$ cat config.mk
export PLATFORM = asap7
export DESIGN_NAME = otf_converter_hd
export DESIGN_NICKNAME = d
export VERILOG_FILES = /design/src/rtl/otf_converter_hd.sv
export SDC_FILE = /design/constraint.sdc
export NUM_CORES = 1
export LEC_CHECK = 0
export ABC_AREA = 1
export BUFFER_PORTS_ARGS = -buffer_cell BUFx2_ASAP7_75t_R
export CORE_MARGIN = 0.75
export CORE_UTILIZATION = 45
export CORNER = WC
export CTS_BUF_LIST = BUFx4_ASAP7_75t_R
export DETAILED_ROUTE_END_ITERATION = 12
export PLACE_DENSITY = 0.67
export SETUP_SLACK_MARGIN = 15.0
export SYNTH_ARGS = -nofsm -noshare
export SYNTH_HDL_FRONTEND = slang
export SYNTH_SLANG_ARGS = --single-unit
$ cat constraint.sdc
# times in ps, capacitances in fF
create_clock -name clk -period 410 [get_ports clk]
set_clock_uncertainty 5 [all_clocks]
set_input_delay 82 -clock clk [delete_from_list [all_inputs] [get_ports clk]]
set_output_delay 82 -clock clk [all_outputs]
set_load 0.5 [all_outputs]
$ cat src/rtl/otf_converter_hd.sv
// otf_converter_hd: converts an MSD-first signed-digit stream into a two's-complement word using Q/QM on-the-fly conversion.
// Optional feature macro OTF_SKIP_EN: the first SKIP digits of each frame are accepted and then discarded.
module otf_converter_hd #(
  parameter int DIGITS = 20,
  parameter int SKIP   = 3
) (
  input  logic              clk,
  input  logic              asyn_reset,
  input  logic [1:0]        digit_in,
  input  logic              digit_in_vld,
  output logic              digit_in_rdy,
  output logic [DIGITS:0]   word_out,
  output logic              word_out_vld,
  input  logic              word_out_rdy
);

  localparam int CNT_W = $clog2(DIGITS + SKIP + 1);
`ifdef OTF_SKIP_EN
  localparam int FRAME_LEN = DIGITS + SKIP;
`else
  localparam int FRAME_LEN = DIGITS;
`endif

  localparam logic [1:0] IDLE    = 2'd0;
  localparam logic [1:0] COLLECT = 2'd1;
  localparam logic [1:0] DONE    = 2'd2;

  logic [1:0]       state_r;
  logic [1:0]       state_nxt_s;
  logic [DIGITS:0]  q_r;
  logic [DIGITS:0]  qm_r;
  logic [DIGITS:0]  q_nxt_s;
  logic [DIGITS:0]  qm_nxt_s;
  logic [CNT_W-1:0] cnt_r;
  logic [CNT_W-1:0] cnt_nxt_s;
  logic             accept_s;
  logic             last_s;
  logic             skip_s;
  logic             pos_s;
  logic             neg_s;

  // Digit decode; code 11 decodes as neither +1 nor -1, i.e. zero
  assign pos_s    = digit_in[1] & ~digit_in[0];
  assign neg_s    = ~digit_in[1] & digit_in[0];
  assign accept_s = (state_r == COLLECT) && digit_in_vld;
  assign last_s   = (cnt_r == CNT_W'(FRAME_LEN - 1));
  assign word_out = q_r;

`ifdef OTF_SKIP_EN
  assign skip_s = (cnt_r < CNT_W'(SKIP));
`else
  assign skip_s = 1'b0;
`endif

  // Next-state, conversion register and digit counter update
  always_comb begin
    state_nxt_s = state_r;
    q_nxt_s     = q_r;
    qm_nxt_s    = qm_r;
    cnt_nxt_s   = cnt_r;
    case (state_r)
      IDLE: begin
        state_nxt_s = COLLECT;
        q_nxt_s     = {(DIGITS+1){1'b0}};
        qm_nxt_s    = {(DIGITS+1){1'b1}};
        cnt_nxt_s   = {CNT_W{1'b0}};
      end
      COLLECT: begin
        if (accept_s) begin
          cnt_nxt_s = cnt_r + CNT_W'(1'b1);
          if (skip_s) begin
            q_nxt_s  = q_r;
            qm_nxt_s = qm_r;
          end else if (pos_s) begin
            q_nxt_s  = {q_r[DIGITS-1:0], 1'b1};
            qm_nxt_s = {q_r[DIGITS-1:0], 1'b0};
          end else if (neg_s) begin
            q_nxt_s  = {qm_r[DIGITS-1:0], 1'b1};
            qm_nxt_s = {qm_r[DIGITS-1:0], 1'b0};
          end else begin
            q_nxt_s  = {q_r[DIGITS-1:0], 1'b0};
            qm_nxt_s = {qm_r[DIGITS-1:0], 1'b1};
          end
          if (last_s) begin
            state_nxt_s = DONE;
          end else begin
            state_nxt_s = COLLECT;
          end
        end else begin
          state_nxt_s = COLLECT;
        end
      end
      DONE: begin
        if (word_out_rdy) begin
          state_nxt_s = COLLECT;
          q_nxt_s     = {(DIGITS+1){1'b0}};
          qm_nxt_s    = {(DIGITS+1){1'b1}};
          cnt_nxt_s   = {CNT_W{1'b0}};
        end else begin
          state_nxt_s = DONE;
        end
      end
      default: begin
        state_nxt_s = IDLE;
        q_nxt_s     = {(DIGITS+1){1'b0}};
        qm_nxt_s    = {(DIGITS+1){1'b1}};
        cnt_nxt_s   = {CNT_W{1'b0}};
      end
    endcase
  end

  // State registers; handshake outputs are registered from the next state
  always_ff @(posedge clk or posedge asyn_reset) begin
    if (asyn_reset) begin
      state_r      <= IDLE;
      q_r          <= {(DIGITS+1){1'b0}};
      qm_r         <= {(DIGITS+1){1'b1}};
      cnt_r        <= {CNT_W{1'b0}};
      digit_in_rdy <= 1'b0;
      word_out_vld <= 1'b0;
    end else begin
      state_r      <= state_nxt_s;
      q_r          <= q_nxt_s;
      qm_r         <= qm_nxt_s;
      cnt_r        <= cnt_nxt_s;
      digit_in_rdy <= (state_nxt_s == COLLECT);
      word_out_vld <= (state_nxt_s == DONE);
    end
  end

endmodule

==> impl_metrics.tcl, run 1 <==
set metrics [dict create \
    status "complete, no violations" \
    internal_power_mw 0.296 \
    syn_to_final_growth_pct 13.8 \
    synth_top_cell_area_share_pct 39.8 \
    hpwl_um 532 \
    maxCapViolCount 0 \
    wl_um 737 \
    ioPinCount 29 \
    portBuffers 28 \
    yosys.cell_types.count 28 \
    synth_comb_area_leader "simple AND/OR/NAND/NOR gates" \
    fmax_mhz 2620 \
    p_sw_mw 0.220 \
    cp-start-kind "register" \
    slew_headroom_pct 62.2 \
    leakagePower_nw 429 \
    crit_fanout 7 \
    cts_buffers 5 \
    power_frac_comb_pct 47.2 \
    period_needed_ps 382 \
    grt_pass1_vias 2848 \
    first_iter_violations 28 \
    sw_frac_of_total_pct 42.5 \
    cts_tree "done" \
    synth_area_um2 45.7 \
    p_seq_share_pct 43.3 \
    synth_adder_area_share_pct 0 \
    synth_flop_cell "DFFASRHQNx1" \
    clockPowerShare_pct 9.5 \
    place_inst 467 \
    synthXorXnorAreaFrac_pct 0.351 \
    power_density_nw_per_um2 9930 \
    num_vias 2793 \
    row_count 37 \
    finalHoldViolCount 0 \
    avgSynthCellArea_um2 0.143 \
    ir_drop_mv 2.68 \
    clk_latency_ps 82 \
    wl_per_cell_um 1.56 \
    n_fill_cell 528 \
    grt_pass1_wl_um 1290 \
    rsz0062_at_grt "true" \
    grt-ovfl-total 0 \
    cts.clk_slew.worst_paths_ps 37 \
    worst_setup_path_end_kind "register" \
    fin_crit_sh_pct 93.1 \
    cts.sinks 48 \
    yosysSeqAreaShare_pct 39.8 \
    yosysTopAreaCell "DFFASRHQNx1" \
    die_x_um 11.6 \
    drive_above_1_share_pct 20.8 \
    final_nets 407 \
    yosys.area_share.simple_pct 26.4 \
    critPathLaunch "state_r[1]" \
    tightest_slew_ps 121 \
    num_antenna_cells 0 \
    synthCells 320 \
    start_util_pct 45.6 \
    floorplan.die_area_um2 134 \
    tns_ps 0 \
    hp-class "in2async" \
    ys_async_sr_fraction_pct 100 \
    stdcell_count 473 \
    route.detailed.drc 0 \
    first_pass_iters 2 \
    grt_usage_pct 7.29 \
    maxSlewViolCount 0 \
    final_antenna_net_count 0 \
    timing.rr.start "state_r[1]" \
    worst_hold_slack_ps 9.19 \
    ys_ff_latch 48 \
    yosysWarnings 1 \
    cts_max_level 2 \
    fin_total_pwr_mw 0.516 \
    place_congestion 0.528 \
    setup_viol_count_final 0 \
    clockRootBuffer "BUFx4" \
    coreArea_um2 100 \
    cp.required_ps 456 \
    grt_max_degree 25 \
    via_per_inst 5.90 \
    arrival_ps 428 \
    clockBufferDepth 2 \
    synth_compound_area_share_pct 22.9 \
    synth.area.top_cells "DFFASRHQNx1 40%, NAND2x1 8.8%, NOR2x1 8.6%" \
    critical_path_class "reg2reg" \
    die_h_um 11.6 \
]
-- logic make-up after synthesis --
group / after synthesis
AO/OA/AOI/OAI: 76
AND/OR/NAND/NOR: 121
flip-flops: 48
buffers and inverters: 73
XOR/XNOR: 1
other: 1
-- timing repair --
action	in CTS	in global routing
setup buffers	1	0
setup endpoints to repair	2	11
hold buffers	0	0
resized for setup	0	1
-- synth_stat cells, types with 3 or more instances --
master       count
INVx1           50
DFFASRHQNx1     48
NAND2x1         46
NOR2x1          45
OAI21x1         30
NAND2x2         22
AOI211x1        19
OAI22x1         19
BUFx2            9
BUFx6f           7
AOI21x1          3
-- final timing paths --
check	end	slack (ps)	cells after the start
min in group clk	state_r[0]	25	3
setup reg to reg	qm_r[3]	28	6
max in group asynchronous	qm_r[15]	260	3
setup / recovery	qm_r[3]	28	6
hold / removal	word_out[0]	9	2
hold reg to reg	word_out[19]	80	1
-- layout by cell type, fill, tap and decap left out, drive strengths merged --
| master | instances |
|---|---|
| AND2 | 1 |
| AND3 | 2 |
| AO21 | 2 |
| AOI21 | 3 |
| AOI211 | 19 |
| AOI22 | 1 |
| BUF | 51 |
| DFFASRHQN | 48 |
| INV | 54 |
| NAND2 | 68 |
| NAND3 | 1 |
| NOR2 | 46 |
| NOR3 | 1 |
| OA21 | 2 |
| OAI21 | 30 |
| OAI22 | 19 |
| OR3 | 1 |
| OR4 | 1 |
| TIEHI | 48 |
| XOR2 | 1 |
-- worst max-delay path, cell delays in order (launching register included) --
cell and delay (ps):
DFFASRHQNx1 122, NOR2x1 46, NAND2x2 28, OAI21x1 30, BUFx2 76, NAND2x1 29
OAI21x1 15
-- per-layer routing --
layer	wire length [um]	share of wire, %	global-route usage (%)	vias to the layer above
M6	0	0	0	0
M5	20	2.7	1.98	0
M3	392	53	15.7	110
M7	0	0	0	-
M1	-	-	-	1118
M2	275	37	15.7	1544
M4	49	6.6	2.11	21
-- power by group through the flow --
stage	clock, mW	combinational, mW	sequential (mW)
final	0.0492	0.244	0.223
after global routing	0.0535	0.261	0.228
after CTS	0.0507	0.247	0.224
after detailed placement	0	0.245	0.227
after global placement	0	0.244	0.226
after floorplan	0	0.207	0.220
-- layout make-up --
| class | instances | area, um2 | share of cell area, % |
|---|---|---|---|
| Sequential cell | 48 | 18.2 | 35.0 |
| Tie cell | 48 | 2.10 | 4.04 |
| Multi-Input combinational cell | 198 | 22.7 | 43.7 |
| Inverter | 54 | 2.48 | 4.76 |
| Timing Repair Buffer | 46 | 3.86 | 7.43 |
| Clock buffer | 5 | 0.510 | 0.981 |
| Tap cell | 74 | 2.16 | 4.15 |
-- sequential cells by signal (all words and copies together), names as in the netlist --
signal	count
word_out	21
qm_r	20
cnt_r	5
state_r	2
-- stage by stage --
stage	util, %	instance area [um2]	setup WS (ps)
6_report	51.8	52.0	28.3
5_1_grt	51.8	52.0	12.4
4_1_cts	51.8	52.0	25.9
3_5_place_dp	51.2	51.4	16.4
3_3_place_gp	51.2	51.4	22.0
2_1_floorplan	-	47.8	48.9
Note: power is estimated with default switching activity, not from simulation.
==> run 2: changes to the inputs <==
- GPL_TIMING_DRIVEN: not set -> 0
==> impl_metrics.tcl, run 2 (synthesis results as in run 1) <==
set metrics [dict create \
    hp-class "in2reg" \
    clockBufferDepth 2 \
    place_inst 471 \
    maxCapViolCount 0 \
    grt_max_degree 21 \
    path_buf_inv 2 \
    cp-start-kind "register" \
    grt_usage_pct 7.55 \
    wl_per_cell_um 1.65 \
    leakagePower_nw 463 \
    slowest_stage "DFFASRHQNx1" \
    setup_viol_count_final 0 \
    die_x_um 11.6 \
    num_antenna_cells 0 \
    clockRootBuffer "BUFx4" \
    cts_tree "done" \
    cts.clk_slew.worst_paths_ps 40 \
    start_util_pct 45.6 \
    tns_ps 0 \
    floorplan.die_area_um2 134 \
    hpwl_um 588 \
    rsz0062_at_grt "false" \
    final_nets 415 \
    cts.sinks 48 \
    stdcell_count 484 \
    wirelength_m2_um 327 \
    wl_m3_um 413 \
    grt-ovfl-total 0 \
    arrival_ps 428 \
    largest_register_ffs 21 \
    wl_m4_um 38 \
    cp_cell_sequence "NOR2x1 > NAND2x2 > OAI21x1 > BUFx6f > BUFx6f > OAI21x1" \
    status "complete, no violations" \
    fin_total_pwr_mw 0.534 \
    slew_headroom_pct 56.4 \
    critical_path_class "reg2reg" \
    worst_hold_slack_ps 19.3 \
    final_cell_mix "49 x INVx1, 48 x DFFASRHQNx1, 48 x TIEHIx1" \
    period_needed_ps 378 \
    register_area_um2 18.2 \
    grt_pass1_vias 2814 \
    die_h_um 11.6 \
    ir_drop_mv 3.07 \
    portBuffers 28 \
    cts_buffers 5 \
    multiInputGateArea_um2 22.7 \
    route.detailed.drc 0 \
    grt_pass1_wl_um 1320 \
    syn_to_final_growth_pct 17.4 \
    place_congestion 0.537 \
    finalHoldViolCount 0 \
    crit_fanout 10 \
    critPathMaxStageDelay_ps 122 \
    drive_above_1_share_pct 22.9 \
    coreArea_um2 100 \
    first_iter_violations 38 \
    dr.max_layer_used "M5" \
    ioPinCount 29 \
    row_count 37 \
    wl_um 798 \
    first_pass_iters 2 \
    cts_resized 0 \
    cp_top_family "flip-flops" \
    tightest_slew_ps 139 \
    maxSlewViolCount 0 \
    fin_crit_sh_pct 92.2 \
    final_antenna_net_count 0 \
    n_fill_cell 563 \
    num_vias 2871 \
    power_density_nw_per_um2 9960 \
    final_common_cell "INVx1" \
    via_per_inst 5.93 \
    fmax_mhz 2650 \
    cp.required_ps 460 \
    cts_max_level 2 \
    worst_setup_path_end_kind "register" \
    clk_latency_ps 85 \
]
[run 2: cell count changes in the layout (fill, tap and decap cells not counted), sizes merged]
cell,previous run,this run
INV,54,55
BUF,51,61
[run 2: path summary, 6_finish.rpt]
kind / startpoint / endpoint / slack (ps) / cells past startpoint
worst min register to register: word_out[19] / word_out[19] / 79 / 1
worst max register to register: state_r[1] / qm_r[9] / 32 / 6
max in group asynchronous: asyn_reset / qm_r[9] / 270 / 4
min in group asynchronous: asyn_reset / word_out[3] / 30 / 3
worst max-delay path: state_r[1] / qm_r[9] / 32 / 6
worst min-delay path: word_out_rdy / state_r[0] / 19 / 3
[run 2: per-layer routing]
metal  vias up  GRT usage, %
M2        1615          17.1
M1        1137             -
M6           0             0
M4          22          1.52
M3          97          16.0
M7           -             0
M5           0          2.16
[run 2: cell type report]
type,count,area share (%)
Multi-Input combinational cell,198,42.3
Sequential cell,48,33.9
Timing Repair Buffer,35,5.46
Inverter,54,4.65
Buffer,19,4.27
Tap cell,74,4.02
Tie cell,48,3.91
Clock buffer,7,1.33
Clock inverter,1,0.109
[run 2: tightest hold or removal path, delay by kind of cell]
| family | cells | cell delay [ps] |
|---|---|---|
| buf+inv | 1 | 26 |
| compound gates | 1 | 18 |
| simple gates | 1 | 12 |
[run 2: power breakdown]
| part | switching, mW | leakage (nW) | internal, mW |
|---|---|---|---|
| clock | 0.0344 | 12.3 | 0.0246 |
| sequential | 0.0492 | 108 | 0.174 |
| combinational | 0.141 | 343 | 0.111 |
| total | 0.225 | 463 | 0.309 |
[run 2: metrics by stage]
stage	util, %	cell area [um2]	worst slack, ps
final	53.5	53.7	31.9
after global routing	53.5	53.7	16.3
after CTS	53.1	53.3	21.3
after detailed placement	52.3	52.5	23.9
after global placement	51.8	52.0	26.7
after floorplan	-	47.8	48.9
[run 2: timing repair]
action,CTS,global route
setup buffers,0,4
hold endpoints to repair,0,1
setup endpoints to repair,0,21
hold buffers,0,1
==> run 3: changes to the inputs <==
- RECOVER_POWER: not set -> 50
==> impl_metrics.tcl, run 3 (synthesis results as in run 1) <==
set metrics [dict create \
    path_buf_inv 2 \
    crit_fanout 10 \
    finalHoldViolCount 0 \
    sw_frac_of_total_pct 42.1 \
    grt-ovfl-total 0 \
    num_vias 2891 \
    fin_total_pwr_mw 0.533 \
    hp-class "in2reg" \
    p_sw_mw 0.224 \
    final_cell_mix "51 x INVx1, 48 x DFFASRHQNx1, 48 x TIEHIx1" \
    num_antenna_cells 0 \
    final_common_cell "INVx1" \
    arrival_ps 428 \
    place_congestion 0.537 \
    rsz0062_at_grt "false" \
    slew_headroom_pct 44.9 \
    ir_drop_mv 3.07 \
    largest_register_ffs 21 \
    status "complete, no violations" \
    route.detailed.drc 0 \
    clockBufferDepth 2 \
    cp_cell_sequence "NOR2x1 > NAND2x2 > OAI21x1 > BUFx6f > BUFx6f > OAI21x1" \
    critical_path_class "reg2reg" \
    fin_crit_sh_pct 92.4 \
    hpwl_um 588 \
    die_x_um 11.6 \
    die_h_um 11.6 \
    cts.sinks 48 \
    final_antenna_net_count 0 \
    clockRootBuffer "BUFx4" \
    portBuffers 28 \
    clk_latency_ps 84 \
    grt_pass1_wl_um 1320 \
    first_iter_violations 35 \
    cts.clk_slew.worst_paths_ps 40 \
    tns_ps 0 \
    worst_setup_path_end_kind "register" \
    cts_buffers 5 \
    cp-start-kind "register" \
    cp_top_family "flip-flops" \
    setup_viol_count_final 0 \
    ioPinCount 29 \
    slowest_stage "DFFASRHQNx1" \
    cts_max_level 2 \
    tightest_slew_ps 176 \
    drive_above_1_share_pct 22.4 \
    wl_per_cell_um 1.64 \
    grt_usage_pct 7.55 \
    first_pass_iters 3 \
    final_nets 415 \
    syn_to_final_growth_pct 16.5 \
    cp.required_ps 459 \
    floorplan.die_area_um2 134 \
    grt_max_degree 21 \
    internal_power_mw 0.308 \
    n_fill_cell 570 \
    maxCapViolCount 0 \
    power_frac_comb_pct 47.1 \
    power_density_nw_per_um2 10000 \
    leakagePower_nw 453 \
    fmax_mhz 2640 \
    clockPowerShare_pct 11.0 \
    grt_pass1_vias 2814 \
    p_seq_share_pct 41.9 \
    cts_tree "done" \
    maxSlewViolCount 0 \
    wl_um 793 \
    start_util_pct 45.6 \
    row_count 37 \
    via_per_inst 5.97 \
    critPathMaxStageDelay_ps 122 \
    period_needed_ps 379 \
    coreArea_um2 100 \
    fin_util_pct 53.1 \
]
-- run 3: worst reg2reg max path, delay by kind of cell, from the launching register on --
kind / cells / stage delay, ps
AO/OA/AOI/OAI: 2 / 50
flip-flops: 1 / 122
AND/OR/NAND/NOR: 2 / 91
buffers and inverters: 2 / 82
-- run 3: metrics by stage --
| step | instances | hold WS, ps | worst slack [ps] | instance area [um2] |
|---|---|---|---|---|
| 2_1_floorplan | 367 | 75.2 | 48.9 | 47.8 |
| 3_3_place_gp | 469 | 78.3 | 26.7 | 52.0 |
| 3_5_place_dp | 471 | 78.6 | 23.9 | 52.5 |
| 4_1_cts | 479 | 2.92 | 21.3 | 53.3 |
| 5_1_grt | 484 | 16.0 | 16.3 | 53.2 |
| 6_report | 484 | 19.3 | 31.0 | 53.2 |
-- run 3: timing repair --
item / CTS / global route
resized for setup: 0 / 0
setup buffers: 0 / 4
hold buffers: 0 / 1
setup endpoints to repair: 0 / 21
hold endpoints to repair: 0 / 1
-- run 3: final cells by class --
type / instances / area, um2 / share of cell area, %
flip-flops and latches: 48 / 18.2 / 34.2
tie cells: 48 / 2.10 / 3.94
multi-input cells: 198 / 22.7 / 42.7
repair buffers: 35 / 2.55 / 4.79
inverters: 54 / 2.45 / 4.60
clock buffers: 7 / 0.714 / 1.34
well taps: 74 / 2.16 / 4.05
plain buffers: 19 / 2.29 / 4.30
clock inverters: 1 / 0.0583 / 0.110
-- run 3: power by group through the flow --
stage,Sequential (mW),Clock [mW],Combinational (mW)
after CTS,0.223,0.0603,0.254
after global placement,0.226,0,0.249
after detailed placement,0.226,0,0.253
final,0.223,0.0588,0.251
after global routing,0.227,0.0632,0.267
after floorplan,0.220,0,0.207
-- run 3: final timing paths --
path,depth (start not counted),slack (ps),start,to
max,6,31,state_r[1],qm_r[9]
min,3,19,word_out_rdy,state_r[0]
max reg2reg,6,31,state_r[1],qm_r[9]
min reg2reg,1,80,word_out[19],word_out[19]
max in group asynchronous,4,132,asyn_reset,qm_r[9]
min in group asynchronous,3,54,asyn_reset,word_out[3]
-- run 3: metal layers --
layer | track usage [%] | up-vias | routed length, um | part of all wire, %
M7 | 0 | - | 0 | 0
M6 | 0 | 0 | 0 | 0
M5 | 2.16 | 0 | 19 | 2.4
M4 | 1.52 | 22 | 36 | 4.5
M3 | 16.0 | 101 | 412 | 52
M2 | 17.1 | 1631 | 324 | 41
M1 | - | 1137 | - | -
